### config.mk
export PLATFORM = asap7
export DESIGN_NAME = ecall_unit
export DESIGN_NICKNAME = d
export VERILOG_FILES = /design/src/rtl/ecall_unit_pkg.sv /design/src/rtl/ecall_unit.sv
export SDC_FILE = /design/constraint.sdc
export NUM_CORES = 1
export LEC_CHECK = 0
export BUFFER_PORTS_ARGS = -buffer_cell BUFx2_ASAP7_75t_R
export CAP_MARGIN = 20
export CORE_ASPECT_RATIO = 2
export CORE_MARGIN = 1
export CORE_UTILIZATION = 40
export CORNER = WC
export DETAILED_ROUTE_END_ITERATION = 10
export GPL_ROUTABILITY_DRIVEN = 0
export SYNTH_ARGS = -nofsm -noshare
export SYNTH_HDL_FRONTEND = slang
export SYNTH_SLANG_ARGS = --single-unit
### constraint.sdc
# times in ps, capacitances in fF
create_clock -name clk -period 1676 [get_ports clk]
set_input_delay 335.2 -clock clk [delete_from_list [all_inputs] [get_ports clk]]
set_output_delay 335.2 -clock clk [all_outputs]
set_load 1 [all_outputs]
### src/rtl/ecall_unit_pkg.sv
// Shared constants and state encoding for the ecall service unit.
// Error codes are kept as 8-bit two's complement and sign-extended at use.
package ecall_unit_pkg;

   localparam int ECALL_STATE_BITS = 3;

   localparam int SYS_WRITE = 64;
   localparam int SYS_EXIT  = 93;

   localparam logic [7:0] ERR_EBADF  = 8'hF7;  // -9
   localparam logic [7:0] ERR_ENOSYS = 8'hDA;  // -38

   typedef enum logic [ECALL_STATE_BITS-1:0] {
      S_IDLE    = 3'd0,
      S_RD_REQ  = 3'd1,
      S_RD_WAIT = 3'd2,
      S_SEND    = 3'd3,
      S_DONE    = 3'd4,
      S_HALT    = 3'd5
   } ecall_state_e;

endpackage

### src/rtl/ecall_unit.sv
// Services ecall write/exit for the single-cycle core, stalling the PC while busy.
// tx handshake: a byte moves on a cycle with tx_valid=1 and tx_ready=1; until then tx_valid and tx_data hold.
module ecall_unit
   import ecall_unit_pkg::*;
#(
   parameter int XLEN = 64
) (
   input  logic            clk,
   input  logic            reset,
   input  logic            ecall,
   input  logic [XLEN-1:0] a0,
   input  logic [XLEN-1:0] a1,
   input  logic [XLEN-1:0] a2,
   input  logic [XLEN-1:0] a7,
   output logic            stall,
   output logic            halted,
   output logic [7:0]      exit_code,
   output logic            mem_req,
   output logic [XLEN-1:0] mem_addr,
   input  logic [7:0]      mem_rdata,
   output logic            tx_valid,
   output logic [7:0]      tx_data,
   input  logic            tx_ready,
   output logic            wb_en,
   output logic [XLEN-1:0] wb_data,
   output logic [ECALL_STATE_BITS-1:0] fsm_state
);

   ecall_state_e    state;
   logic [XLEN-1:0] ptr;
   logic [XLEN-1:0] cnt;
   logic [XLEN-1:0] total;
   logic            fd_ok;

   function automatic logic [XLEN-1:0] sext8(input logic [7:0] v);
      return {{(XLEN-8){v[7]}}, v};
   endfunction

   assign fd_ok     = (a0 == XLEN'(1)) || (a0 == XLEN'(2));
   assign fsm_state = state;

   // Combinational so the PC is frozen in the very cycle an ecall is decoded.
   assign stall = ((state == S_IDLE) && ecall) ||
                  (state == S_RD_REQ) || (state == S_RD_WAIT) ||
                  (state == S_SEND)   || (state == S_HALT);

   always_ff @(posedge clk) begin
      if (reset) begin
         state     <= S_IDLE;
         ptr       <= '0;
         cnt       <= '0;
         total     <= '0;
         halted    <= 1'b0;
         exit_code <= 8'h00;
         mem_req   <= 1'b0;
         mem_addr  <= '0;
         tx_valid  <= 1'b0;
         tx_data   <= 8'h00;
         wb_en     <= 1'b0;
         wb_data   <= '0;
      end else begin
         mem_req <= 1'b0;
         wb_en   <= 1'b0;
         case (state)
            S_IDLE: begin
               if (ecall) begin
                  if (a7 == XLEN'(SYS_EXIT)) begin
                     state     <= S_HALT;
                     halted    <= 1'b1;
                     exit_code <= a0[7:0];
                  end else if (a7 == XLEN'(SYS_WRITE)) begin
                     if (a2 == '0) begin
                        state   <= S_DONE;
                        wb_en   <= 1'b1;
                        wb_data <= '0;
                     end else if (fd_ok) begin
                        ptr      <= a1;
                        cnt      <= a2;
                        total    <= a2;
                        state    <= S_RD_REQ;
                        mem_req  <= 1'b1;
                        mem_addr <= a1;
                     end else begin
                        state   <= S_DONE;
                        wb_en   <= 1'b1;
                        wb_data <= sext8(ERR_EBADF);
                     end
                  end else begin
                     state   <= S_DONE;
                     wb_en   <= 1'b1;
                     wb_data <= sext8(ERR_ENOSYS);
                  end
               end
            end
            S_RD_REQ: state <= S_RD_WAIT;
            S_RD_WAIT: begin
               tx_data  <= mem_rdata;
               tx_valid <= 1'b1;
               state    <= S_SEND;
            end
            S_SEND: begin
               if (tx_ready) begin
                  tx_valid <= 1'b0;
                  ptr      <= ptr + XLEN'(1);
                  cnt      <= cnt - XLEN'(1);
                  if (cnt == XLEN'(1)) begin
                     state   <= S_DONE;
                     wb_en   <= 1'b1;
                     wb_data <= total;
                  end else begin
                     state    <= S_RD_REQ;
                     mem_req  <= 1'b1;
                     mem_addr <= ptr + XLEN'(1);
                  end
               end
            end
            S_DONE:  state <= S_IDLE;
            S_HALT:  state <= S_HALT;
            default: state <= S_IDLE;
         endcase
      end
   end

endmodule

Word level (Yosys, flattened, before mapping)
Index checks and enable logic that the tools add are counted.

storage, ports and cells
  bits in registers = 343
  logic and storage cells = 102

cells by class
  add/sub/neg operators = 2
  eq/ne operators = 18
  mux-type cells = 51
  bitwise operators = 2
  reductions and logical operators = 17

operators with widths
  cell                                                   count
  two-way mux 64 bit                                     21
  case mux 64 bit (2 select lines)                       4
  equality test 64 x 1 -> 1 bit (second input constant)  2
  equality test 64 x 7 -> 1 bit (second input constant)  2
  adder 64 x 1 -> 64 bit (second input constant)         1
  equality test 64 x 2 -> 1 bit (second input constant)  1
  zero test 64 bit                                       1
  subtractor 64 x 1 -> 64 bit (second input constant)    1
  two-way mux 3 bit                                      7
  two-way mux 1 bit                                      15
  case mux 3 bit (5 select lines)                        1
  != test 2 bit (second input constant)                  6
  AND reduction 6 bit                                    2
  AND reduction 8 bit                                    1
  AND reduction 7 bit                                    1
  equality test 3 x 2 -> 1 bit (second input constant)   2
  case mux 1 bit (2 select lines)                        3
  logical OR 1 bit                                       5
  != test 2 x 1 -> 1 bit (second input constant)         2
  != test 4 x 3 -> 1 bit (second input constant)         1
  AND reduction 2 bit                                    2
  nonzero test 2 bit                                     2
  equality test 3 x 1 -> 1 bit (second input constant)   1
  equality test 3 bit (second input constant)            1
  4 further kinds                                        5

Depth between registers and ports, before layout
Gate-level depths: netlist (run 1).

  depth after elaboration = 8
  gate-level depth with buffers = 11
  gate-level depth less buffers = 7

Worst setup path before layout (run 1)
No wires, ideal clock.

  kind = input-to-reg
  start = input port a7[47]
  end = register exit_code[5]
  setup time = 27.6 ps
  arrival = 833.0 ps
  setup slack = 815.5 ps
  stages = 10
  buffers on the path = 3
  cells stage by stage = OR4x1 > OR5x1 > OR4x1 > OR3x1 > OR4x1 > BUFx3 > BUFx3 > NAND2x1 > OA211x2 > BUFx2

on the way
  word-level cells in the longest chain between the ends = 2

RTL lines
  what                           RTL line          source
  start, declared                ecall_unit.sv:14  input logic [XLEN-1:0] a7,
  equality test 64 x 7 -> 1 bit  ecall_unit.sv:67  if (a7 == XLEN'(SYS_EXIT)) begin
  AND reduction 3 bit (no line)  n/a
  end signal, assigned           ecall_unit.sv:70  exit_code <= a0[7:0];
  end, declared                  ecall_unit.sv:17  output logic [7:0] exit_code,

No other way between the ends.
A chain may end at the register's enable or synchronous reset.

Worst setup path after layout (run 1)
  start = input port a7[46]
  end = register ptr[28]

on the way
  word-level cells in the longest chain between the ends = 3
  elaborated cells between the ends (all ways) = 5

RTL lines
  what                                                               RTL line                            source
  equality test 64 x 7 -> 1 bit, on equally long branches            ecall_unit.sv:71, ecall_unit.sv:67
  != test 2 x 1 -> 1 bit (no line) or != test 2 bit (tied branches)  n/a
  AND reduction 7 bit (no line) (*)                                  n/a
  end signal, assigned                                               ecall_unit.sv:104                   ptr <= ptr + XLEN'(1);
  end, declared                                                      ecall_unit.sv:30                    logic [XLEN-1:0] ptr;

Mark *: on every way between the ends. The rest lies on a longest branch, timed or not.

==> results of run 1 <==
[state kept, by name, summed over array words and instances, names as in the netlist]
register	flops
total	64
tx_data	8
wb_data	64
tx_valid	1
fsm_state	3
exit_code	8
cnt	64
halted	1
mem_req	1
wb_en	1
ptr	64
mem_addr	64
[worst max path at each step]
stage,startpoint,to,slack [ps],cells after the start
2_1_floorplan,a7[47],exit_code[5]$_SDFFE_PP0P_,815,10
3_3_place_gp,a2[57],mem_addr[28]$_SDFFE_PP0P_,497,10
3_5_place_dp,a7[46],mem_addr[28]$_SDFFE_PP0P_,492,10
4_1_cts,fsm_state[2]$_SDFFE_PP0P_,mem_addr[14]$_SDFFE_PP0P_,611,10
5_1_grt,fsm_state[2]$_SDFFE_PP0P_,mem_addr[14]$_SDFFE_PP0P_,568,10
6_report,a7[46],ptr[28]$_SDFFE_PP0P_,604,10
[power groups by stage]
stage                     Sequential, uW  Clock, uW  Combinational (uW)
final                                294        150                 245
after global routing                 296        157                 257
after CTS                            294        151                 245
after detailed placement             300          0                 244
after global placement               300          0                 243
after floorplan                      292          0                 202
[layer usage]
metal / global-route usage (%) / part of all wire (%)
M2: 22.4 / 34
M3: 25.6 / 53
M4: 1.99 / 7.4
M5: 4.19 / 5.8
M6: 0 / 0
M7: 0 / 0
[through the flow]
step / area (sq um) / util [%] / hold slack, ps / power [uW]
after global placement: 313 / 42.9 / 78.8 / 543
final: 322 / 44.1 / 78.9 / 689
after global routing: 322 / 44.1 / 82.3 / 710
after floorplan: 295 / - / 76.5 / 494
after CTS: 322 / 44.1 / 79.9 / 691
after detailed placement: 313 / 42.9 / 79.9 / 545
[Yosys cell counts, types with 2 or more instances]
| master | count | share of area (%) |
|---|---|---|
| DFFHQNx1 | 343 | 34 |
| INVx1 | 291 | 4.3 |
| BUFx2 | 264 | 6.5 |
| NAND2x1 | 130 | 3.9 |
| AO21x1 | 125 | 3.7 |
| AOI221x1 | 113 | 7.8 |
| AND3x1 | 110 | 3.3 |
| AND4x1 | 103 | 3.6 |
| OA211x2 | 103 | 4.1 |
| AOI211x1 | 99 | 5.9 |
| OR3x1 | 95 | 2.8 |
| NOR2x1 | 82 | 2.4 |
| OR4x1 | 71 | 2.5 |
| AOI21x1 | 41 | 1.6 |
| OA21x2 | 34 | 1.2 |
| AND2x2 | 32 | 0.95 |
| BUFx3 | 32 | 0.95 |
| AO32x1 | 27 | 1.1 |
| OAI21x1 | 27 | 1.1 |
| OR5x1 | 27 | 1.1 |
| AND5x1 | 19 | 0.75 |
| OR2x2 | 19 | 0.56 |
| AOI22x1 | 14 | 0.69 |
| OA31x2 | 14 | 1.0 |
| XNOR2x2 | 10 | 0.54 |
| AO221x1 | 9 | 0.44 |
| AO22x1 | 9 | 0.40 |
| AO31x2 | 9 | 0.71 |
| BUFx6f | 9 | 0.44 |
| NOR3x1 | 9 | 0.49 |
| OAI22x1 | 9 | 0.44 |
| BUFx4f | 6 | 0.24 |
| NAND3x1 | 5 | 0.27 |
| OA221x2 | 2 | 0.16 |
| XOR2x2 | 2 | 0.11 |
[layout make-up]
class / count / area share (%)
multi-input cells: 1352 / 49.2
flip-flops and latches: 343 / 31.1
repair buffers: 447 / 10.5
inverters: 291 / 3.97
well taps: 282 / 2.56
clock buffers: 27 / 2.40
clock inverters: 6 / 0.322
[kinds of logic after synthesis]
group	after synthesis
AND/OR/NAND/NOR	704
AO/OA/AOI/OAI	636
buffers and inverters	602
flip-flops	343
XOR/XNOR	12
==> impl_metrics.toml, run 1 <==
[run_status]
status = "finished clean"

[sta]
relSlewSlack_pct = 4.27
setup_tns_ps = 0
fin_crit_sh_pct = 64.0
slew_viol_final = 0
rsz0062_at_grt = "no"
worst_pin_slew_ps = 306
timing.final.ws_setup_ps = 604
max_clock_freq_mhz = 933
fin_skew_ps = 15.5
hold_viol = 0
finalSetupViolCount = 0
fin_crit_ps = 1072

[critical_path]
path_buf_inv = 3
worstSetupStartpointType = "input pin"
slowest_stage = "BUFx3"
crit_fanout = 54
path_delay_family = "simple AND/OR/NAND/NOR gates"
max_stage_delay_ps = 119
reg2reg_slack_ps = 609
worstReg2RegStart = "fsm_state[2]$_SDFFE_PP0P_"
r2r_end = "mem_addr[9]$_SDFFE_PP0P_"
crit_path_cell_trace = "BUFx2 > OR4x1 > OR5x1 > OR4x1 > OR3x1 > AO21x2 > BUFx3 > BUFx3 > OA211x2 > AOI211x1"
endpoint_kind = "flip-flop"
r2r_cells = 10
required_ps = 1770
critical_path_arrival_ps = 1166
path_class = "input pin to flip-flop"

[layout]
final_cell_mix = "BUFx2, DFFHQNx1, INVx1, NAND2x1, AO21x1"
instances_no_fill = 2748
areaGrowthSynthToFinish_pct = 9.03
multi_input_area_sq_um = 158
fill_cells = 3606
regArea_sq_um = 100
drive_above_1_share_pct = 28.8
final_common_cell = "BUFx2"
nets = 2722
diodes = 0

[clocking]
post_cts_resized = 0
path_clk_slew_ps = 24
ctsHoldBuffers = 0
tritoncts = "built"
clock_latency_ps = 133
cts_setup_buffers = 0
clock-sinks = 343
cts-root-buf = "BUFx8"
cts_htree_levels = 1
cts_buffer_depth = 3
cts_made_buffers = 19

[routing]
antenna_left = 0
drt_wl_total_um = 8330
post-route-drc-count = 0
dr.pass1.iters = 6
m4_length_um = 615
wl_m2_um = 2800
drtIter0Drc = 466
vias = 22800
avgViaCountPerCell = 8.28
wire_per_inst_um = 3.03
m3WireLength_um = 4430

[hold_path]
hold-path-cell-count = 1
worstHoldStart = "halted$_SDFFE_PP0P_"
hp-class = "flip-flop to flip-flop"
min_delay_worst_endpoint = "halted$_SDFFE_PP0P_"

[floorplanning]
floorplan.initialDensity_pct = 40.4
core_sq_um = 730
boundaryPins = 420
row_count = 141
dieArea_sq_um = 857
die_w_um = 21.2
die_h_um = 40.4

[synthesis]
synth.avg_cell_area_sq_um = 0.128
synth_compound_area_share_pct = 30.4
netlist_area_sq_um = 295
ys_ff_latch = 343
synth_comb_area_leader = "compound AO/OA/AOI/OAI gates"
synth-async-reset-ratio_pct = 0
seq_area_frac_synth_pct = 33.9
yosysWarningCount = 1
synth_simple_gate_area_share_pct = 22.6
synth_nets = 2565
synth.distinct_cells = 38
synthXorXnorAreaFrac_pct = 0.652
synthAdderAreaFrac_pct = 0
synth_ff_type = "DFFHQNx1"
syn-instance-count = 2297

[grt]
overflow = 0
grt_max_degree = 89
grt_first_pass_wirelength_um = 12400
grt_pass1_vias = 21500
grt_usage_pct = 11.2

[power]
power_frac_clock_pct = 21.7
powerDensity_nw_per_um2 = 2140
leakagePower_uw = 3.69
ir_worst_vdd_mv = 0.812
p_int_uw = 437
combinationalPowerShare_pct = 35.6
p_sw_share_pct = 36.1
power.net_switching_uw = 248
sequentialPowerShare_pct = 42.7

[place]
dp_slack_ps = 492
hpwl_um = 5910
dpl.cell_count = 2715
port_buffers = 419

[flow_run]
maxCapViolations = 0
Note: power is estimated with default switching activity, not from simulation.
==> run 2: changes to the inputs <==
--- a/config.mk
+++ b/config.mk
@@ -5,6 +5,7 @@
 export SDC_FILE = /design/constraint.sdc
 export NUM_CORES = 1
 export LEC_CHECK = 0
+export ABC_AREA = 1
 export BUFFER_PORTS_ARGS = -buffer_cell BUFx2_ASAP7_75t_R
 export CAP_MARGIN = 20
 export CORE_ASPECT_RATIO = 2
==> constraint.sdc (replaced) <==
# times in ps, capacitances in fF
create_clock -name clk -period 1070 [get_ports clk]
set_input_delay 214 -clock clk [delete_from_list [all_inputs] [get_ports clk]]
set_output_delay 214 -clock clk [all_outputs]
set_load 1 [all_outputs]
==> impl_metrics.toml, run 2 <==
[layout]
instances_no_fill = 3367
areaGrowthSynthToFinish_pct = 11.4
nets = 3324
diodes = 0
drive_above_1_share_pct = 25.8
fill_cells = 4248
final_cell_mix = "BUFx2, NOR2x1, DFFHQNx1, INVx1, NAND2x1"
final_common_cell = "BUFx2"

[sta]
max_clock_freq_mhz = 1230
slew_viol_final = 0
holdWs_ps = 79.8
hold_viol = 0
fin_crit_ps = 814
fin_skew_ps = 13.9
relSlewSlack_pct = 22.0
rsz0062_at_grt = "no"
finalSetupViolCount = 0
worst_pin_slew_ps = 249
setup_tns_ps = 0
fin_crit_sh_pct = 76.0

[clocking]
cts-root-buf = "BUFx8"
cts_made_buffers = 19
cts_buffer_depth = 3
tritoncts = "built"
cts_setup_buffers = 0
ctsHoldBuffers = 0
clock_latency_ps = 131
path_clk_slew_ps = 25
clock-sinks = 343
post_cts_resized = 0
cts_htree_levels = 1

[synthesis]
synth.avg_cell_area_sq_um = 0.120
yosysWarningCount = 1
seq_area_frac_synth_pct = 30.2
synth_top_area_share_pct = 30.2
netlist_area_sq_um = 331
synth.distinct_cells = 36
yosysMostFrequentCell = "NOR2x1"
synth_ff_type = "DFFHQNx1"
synth_nets = 3017
ys_ff_latch = 343
synth-async-reset-ratio_pct = 0
synth.area.top_cells = "DFFHQNx1, NOR2x1, OAI21x1, NAND2x1, AOI21x1"
syn-instance-count = 2749
yosys-top-cells-count = "NOR2x1, DFFHQNx1, INVx1"
synth_top_cell_by_area = "DFFHQNx1"

[routing]
dr.pass1.iters = 4
wire_per_inst_um = 2.36
avgViaCountPerCell = 6.95
post-route-drc-count = 0
wl_m2_um = 2740
m4_length_um = 488
m3WireLength_um = 4410
drtIter0Drc = 320
antenna_left = 0
vias = 23400
drt_wl_total_um = 7960

[critical_path]
worstReg2RegStart = "fsm_state[0]$_SDFFE_PP0P_"
required_ps = 1166
crit_fanout = 51
startpoint = "fsm_state[0]$_SDFFE_PP0P_"
critical_path_arrival_ps = 910
slowest_stage = "BUFx5"
max_stage_delay_ps = 114
worstSetupStartpointType = "flip-flop"
r2r_end = "mem_addr[2]$_SDFFE_PP0P_"
endpoint_kind = "flip-flop"
r2r_cells = 8
path_buf_inv = 3
path_class = "flip-flop to flip-flop"
reg2reg_slack_ps = 256
crit_path_cell_trace = "INVx1 > AND3x1 > BUFx5 > NAND3x1 > NAND3x2 > BUFx6f > NAND2x1 > AOI21x1"
path_delay_family = "buffers and inverters"

[place]
hpwl_um = 6300
dpl.cell_count = 3335
port_buffers = 419

[grt]
grt_usage_pct = 9.93
grt_max_degree = 63
grt_first_pass_wirelength_um = 12300
grt_pass1_vias = 23000
overflow = 0

[run_status]
status = "finished clean"

[floorplanning]
row_count = 150
floorplan.initialDensity_pct = 40.3
dieArea_sq_um = 954
die_w_um = 22.3
core_sq_um = 822
boundaryPins = 420
die_h_um = 42.7

[hold_path]
hold-path-cell-count = 1
worstHoldStart = "halted$_SDFFE_PP0P_"
hp-class = "flip-flop to flip-flop"
min_delay_worst_endpoint = "halted$_SDFFE_PP0P_"

[power]
powerDensity_nw_per_um2 = 4510
ir_worst_vdd_mv = 2.20
leakagePower_uw = 4.17

[flow_run]
maxCapViolations = 0
[run 2: power by group]
| part | total (uW) | switching [uW] | internal, uW |
|---|---|---|---|
| registers | 591 | 93.5 | 497 |
| clock network | 212 | 107 | 105 |
| logic | 859 | 503 | 353 |
[run 2: worst max-delay path by stage]
| stage | cells after the start | slack (ps) | to |
|---|---|---|---|
| 2_1_floorplan | 14 | 425 | cnt[25]$_SDFFE_PP0P_ |
| 3_3_place_gp | 13 | 240 | mem_addr[47]$_SDFFE_PP0P_ |
| 3_5_place_dp | 13 | 238 | mem_addr[1]$_SDFFE_PP0P_ |
| 4_1_cts | 8 | 259 | mem_addr[0]$_SDFFE_PP0P_ |
| 5_1_grt | 8 | 226 | mem_addr[0]$_SDFFE_PP0P_ |
| 6_report | 8 | 256 | mem_addr[2]$_SDFFE_PP0P_ |
[run 2: final cells by class]
| cell class | count | area [sq um] | area share, % |
|---|---|---|---|
| clock buffers | 26 | 6.69 | 1.81 |
| inverters | 333 | 14.7 | 3.99 |
| well taps | 300 | 8.75 | 2.37 |
| repair buffers | 478 | 36.4 | 9.88 |
| multi-input cells | 1881 | 201 | 54.6 |
| flip-flops and latches | 343 | 100 | 27.1 |
| clock inverters | 6 | 0.744 | 0.202 |
[run 2: kinds of logic (layout without fill, tap and decap cells)]
group	after synthesis	in the layout	synth area share, %
flops	343	343	30.2
xor+xnor	36	36	1.74
simple gates	968	968	28.2
buf+inv	525	843	8.94
compound gates	877	877	30.9
[run 2: metrics by stage]
stage	utilization [%]	area, sq um	power (uW)	setup slack, ps
6_report	44.9	369	1660	256
5_1_grt	44.9	369	1730	226
4_1_cts	44.9	369	1670	259
3_5_place_dp	43.9	361	1470	238
3_3_place_gp	43.9	361	1460	240
2_1_floorplan	-	331	1310	425
[run 2: metal layers]
| metal | part of all wire, % | vias to the layer above | global-route usage (%) |
|---|---|---|---|
| M7 | 0.088 | - | 0 |
| M6 | 0 | 2 | 0 |
| M5 | 3.8 | 2 | 2.73 |
| M4 | 6.1 | 220 | 1.96 |
| M3 | 55 | 923 | 23.6 |
| M2 | 34 | 12700 | 19.2 |
| M1 | - | 9520 | - |
==> run 3: changes to the inputs <==
==> constraint.sdc (replaced) <==
# times in ps, capacitances in fF
create_clock -name clk -period 820 [get_ports clk]
set_input_delay 164 -clock clk [delete_from_list [all_inputs] [get_ports clk]]
set_output_delay 164 -clock clk [all_outputs]
set_load 1 [all_outputs]
==> impl_metrics.toml, run 3 (synthesis gave the netlist of run 2 again) <==
[sta]
relSlewSlack_pct = 17.4
finalSetupViolCount = 0
setup_tns_ps = 0
fin_skew_ps = 15.4
hold_viol = 0
fin_crit_ps = 665
fin_crit_sh_pct = 81.1
worst_pin_slew_ps = 264
max_clock_freq_mhz = 1500
slew_viol_final = 0
rsz0062_at_grt = "no"

[layout]
nets = 3336
regArea_sq_um = 100
areaGrowthSynthToFinish_pct = 12.0
final_common_cell = "BUFx2"
multi_input_area_sq_um = 201
diodes = 0
final_cell_mix = "BUFx2, NOR2x1, DFFHQNx1, INVx1, NAND2x1"
fill_cells = 4264
drive_above_1_share_pct = 26.1

[routing]
avgViaCountPerCell = 7.00
wire_per_inst_um = 2.40
dr.pass1.iters = 4
vias = 23700
post-route-drc-count = 0
drtIter0Drc = 342
antenna_left = 0
drt_wl_total_um = 8100

[power]
leakagePower_uw = 4.21
powerDensity_nw_per_um2 = 5920
ir_worst_vdd_mv = 2.12
power.total_uw = 2190

[critical_path]
crit_path_cell_trace = "INVx1 > AND3x1 > BUFx5 > BUFx6f > AND3x1 > AO21x1 > AND3x1 > AOI211x1"
reg2reg_slack_ps = 155
path_class = "flip-flop to flip-flop"
max_stage_delay_ps = 113
slowest_stage = "DFFHQNx1"
worstReg2RegStart = "fsm_state[0]$_SDFFE_PP0P_"
required_ps = 935
worstSetupStartpointType = "flip-flop"
r2r_end = "cnt[3]$_SDFFE_PP0P_"
r2r_cells = 8
endpoint_kind = "flip-flop"
critical_path_arrival_ps = 780
crit_fanout = 59
cp_common_cell = "AND3x1"

[floorplanning]
die_h_um = 42.7
dieArea_sq_um = 954
core_sq_um = 822
die_w_um = 22.3
boundaryPins = 420
floorplan.initialDensity_pct = 40.3
row_count = 150

[clocking]
tritoncts = "built"
post_cts_resized = 0
clock_latency_ps = 135
cts_setup_buffers = 0
path_clk_slew_ps = 26
cts-root-buf = "BUFx8"
ctsHoldBuffers = 0
cts_made_buffers = 20
clock-sinks = 343
cts_htree_levels = 1
cts_buffer_depth = 3

[hold_path]
hold-path-cell-count = 3
min_delay_worst_endpoint = "cnt[20]$_SDFFE_PP0P_"
worstHoldStart = "a2[20]"
hp-class = "input pin to flip-flop"

[grt]
grt_pass1_vias = 23200
overflow = 0
grt_first_pass_wirelength_um = 12400
grt_usage_pct = 10.1
grt_max_degree = 64

[place]
port_buffers = 419
hpwl_um = 6390

[flow_run]
maxCapViolations = 0

[run_status]
status = "finished clean"
==> run 3: cell count changes in the layout (fill, tap and decap cells not counted) <==
cell and change:
BUFx5 -1, BUFx2 -1, INVx6 +1, CKINVDCx14 +1, BUFx6f +4, BUFx16f +2
BUFx10 -1, INVx5 -1, BUFx4f +1, BUFx3 +7
==> run 3: metrics by stage <==
| step | area, sq um | std cells | utilization (%) | setup WS (ps) | hold WS, ps |
|---|---|---|---|---|---|
| 3_5_place_dp | 363 | 3346 | 44.1 | 109 | 81.4 |
| 2_1_floorplan | 331 | 2749 | - | 225 | 76.8 |
| 5_1_grt | 371 | 3379 | 45.1 | 138 | 62.8 |
| 6_report | 371 | 3379 | 45.1 | 155 | 75.0 |
| 3_3_place_gp | 363 | 3346 | 44.1 | 108 | 79.9 |
| 4_1_cts | 371 | 3379 | 45.1 | 154 | 63.8 |
==> run 3: worst max path at each step <==
stage	end	start	slack, ps
4_1_cts	stall	fsm_state[2]$_SDFFE_PP0P_	154
6_report	cnt[3]$_SDFFE_PP0P_	fsm_state[0]$_SDFFE_PP0P_	155
5_1_grt	cnt[3]$_SDFFE_PP0P_	fsm_state[0]$_SDFFE_PP0P_	138
2_1_floorplan	cnt[25]$_SDFFE_PP0P_	a7[14]	225
3_5_place_dp	cnt[11]$_SDFFE_PP0P_	a7[6]	109
3_3_place_gp	cnt[11]$_SDFFE_PP0P_	a7[6]	108
==> run 3: layer usage <==
| layer | track usage, % | wire length, um |
|---|---|---|
| M3 | 23.2 | 4360 |
| M7 | 0 | 0 |
| M4 | 1.98 | 522 |
| M5 | 3.54 | 422 |
| M2 | 19.6 | 2800 |
| M6 | 0 | 0 |
==> run 3: final cells by class <==
class | count | area share, %
Clock buffer | 26 | 1.91
Clock inverter | 7 | 0.315
Inverter | 333 | 3.97
Multi-Input combinational cell | 1881 | 54.3
Sequential cell | 343 | 27.0
Tap cell | 300 | 2.36
Timing Repair Buffer | 489 | 10.1
==> run 3: report_power, final <==
group | leakage [uW] | internal, uW | switching, uW
Combinational | 3.13 | 465 | 663
Sequential | 0.916 | 648 | 122
Clock | 0.168 | 148 | 145
==> run 3: critical path, delay by kind of cell (launching register included) <==
| kind | cells | cell delay (ps) |
|---|---|---|
| AND/OR/NAND/NOR | 3 | 228 |
| buffers and inverters | 3 | 207 |
| flip-flops | 1 | 113 |
| AO/OA/AOI/OAI | 2 | 54 |
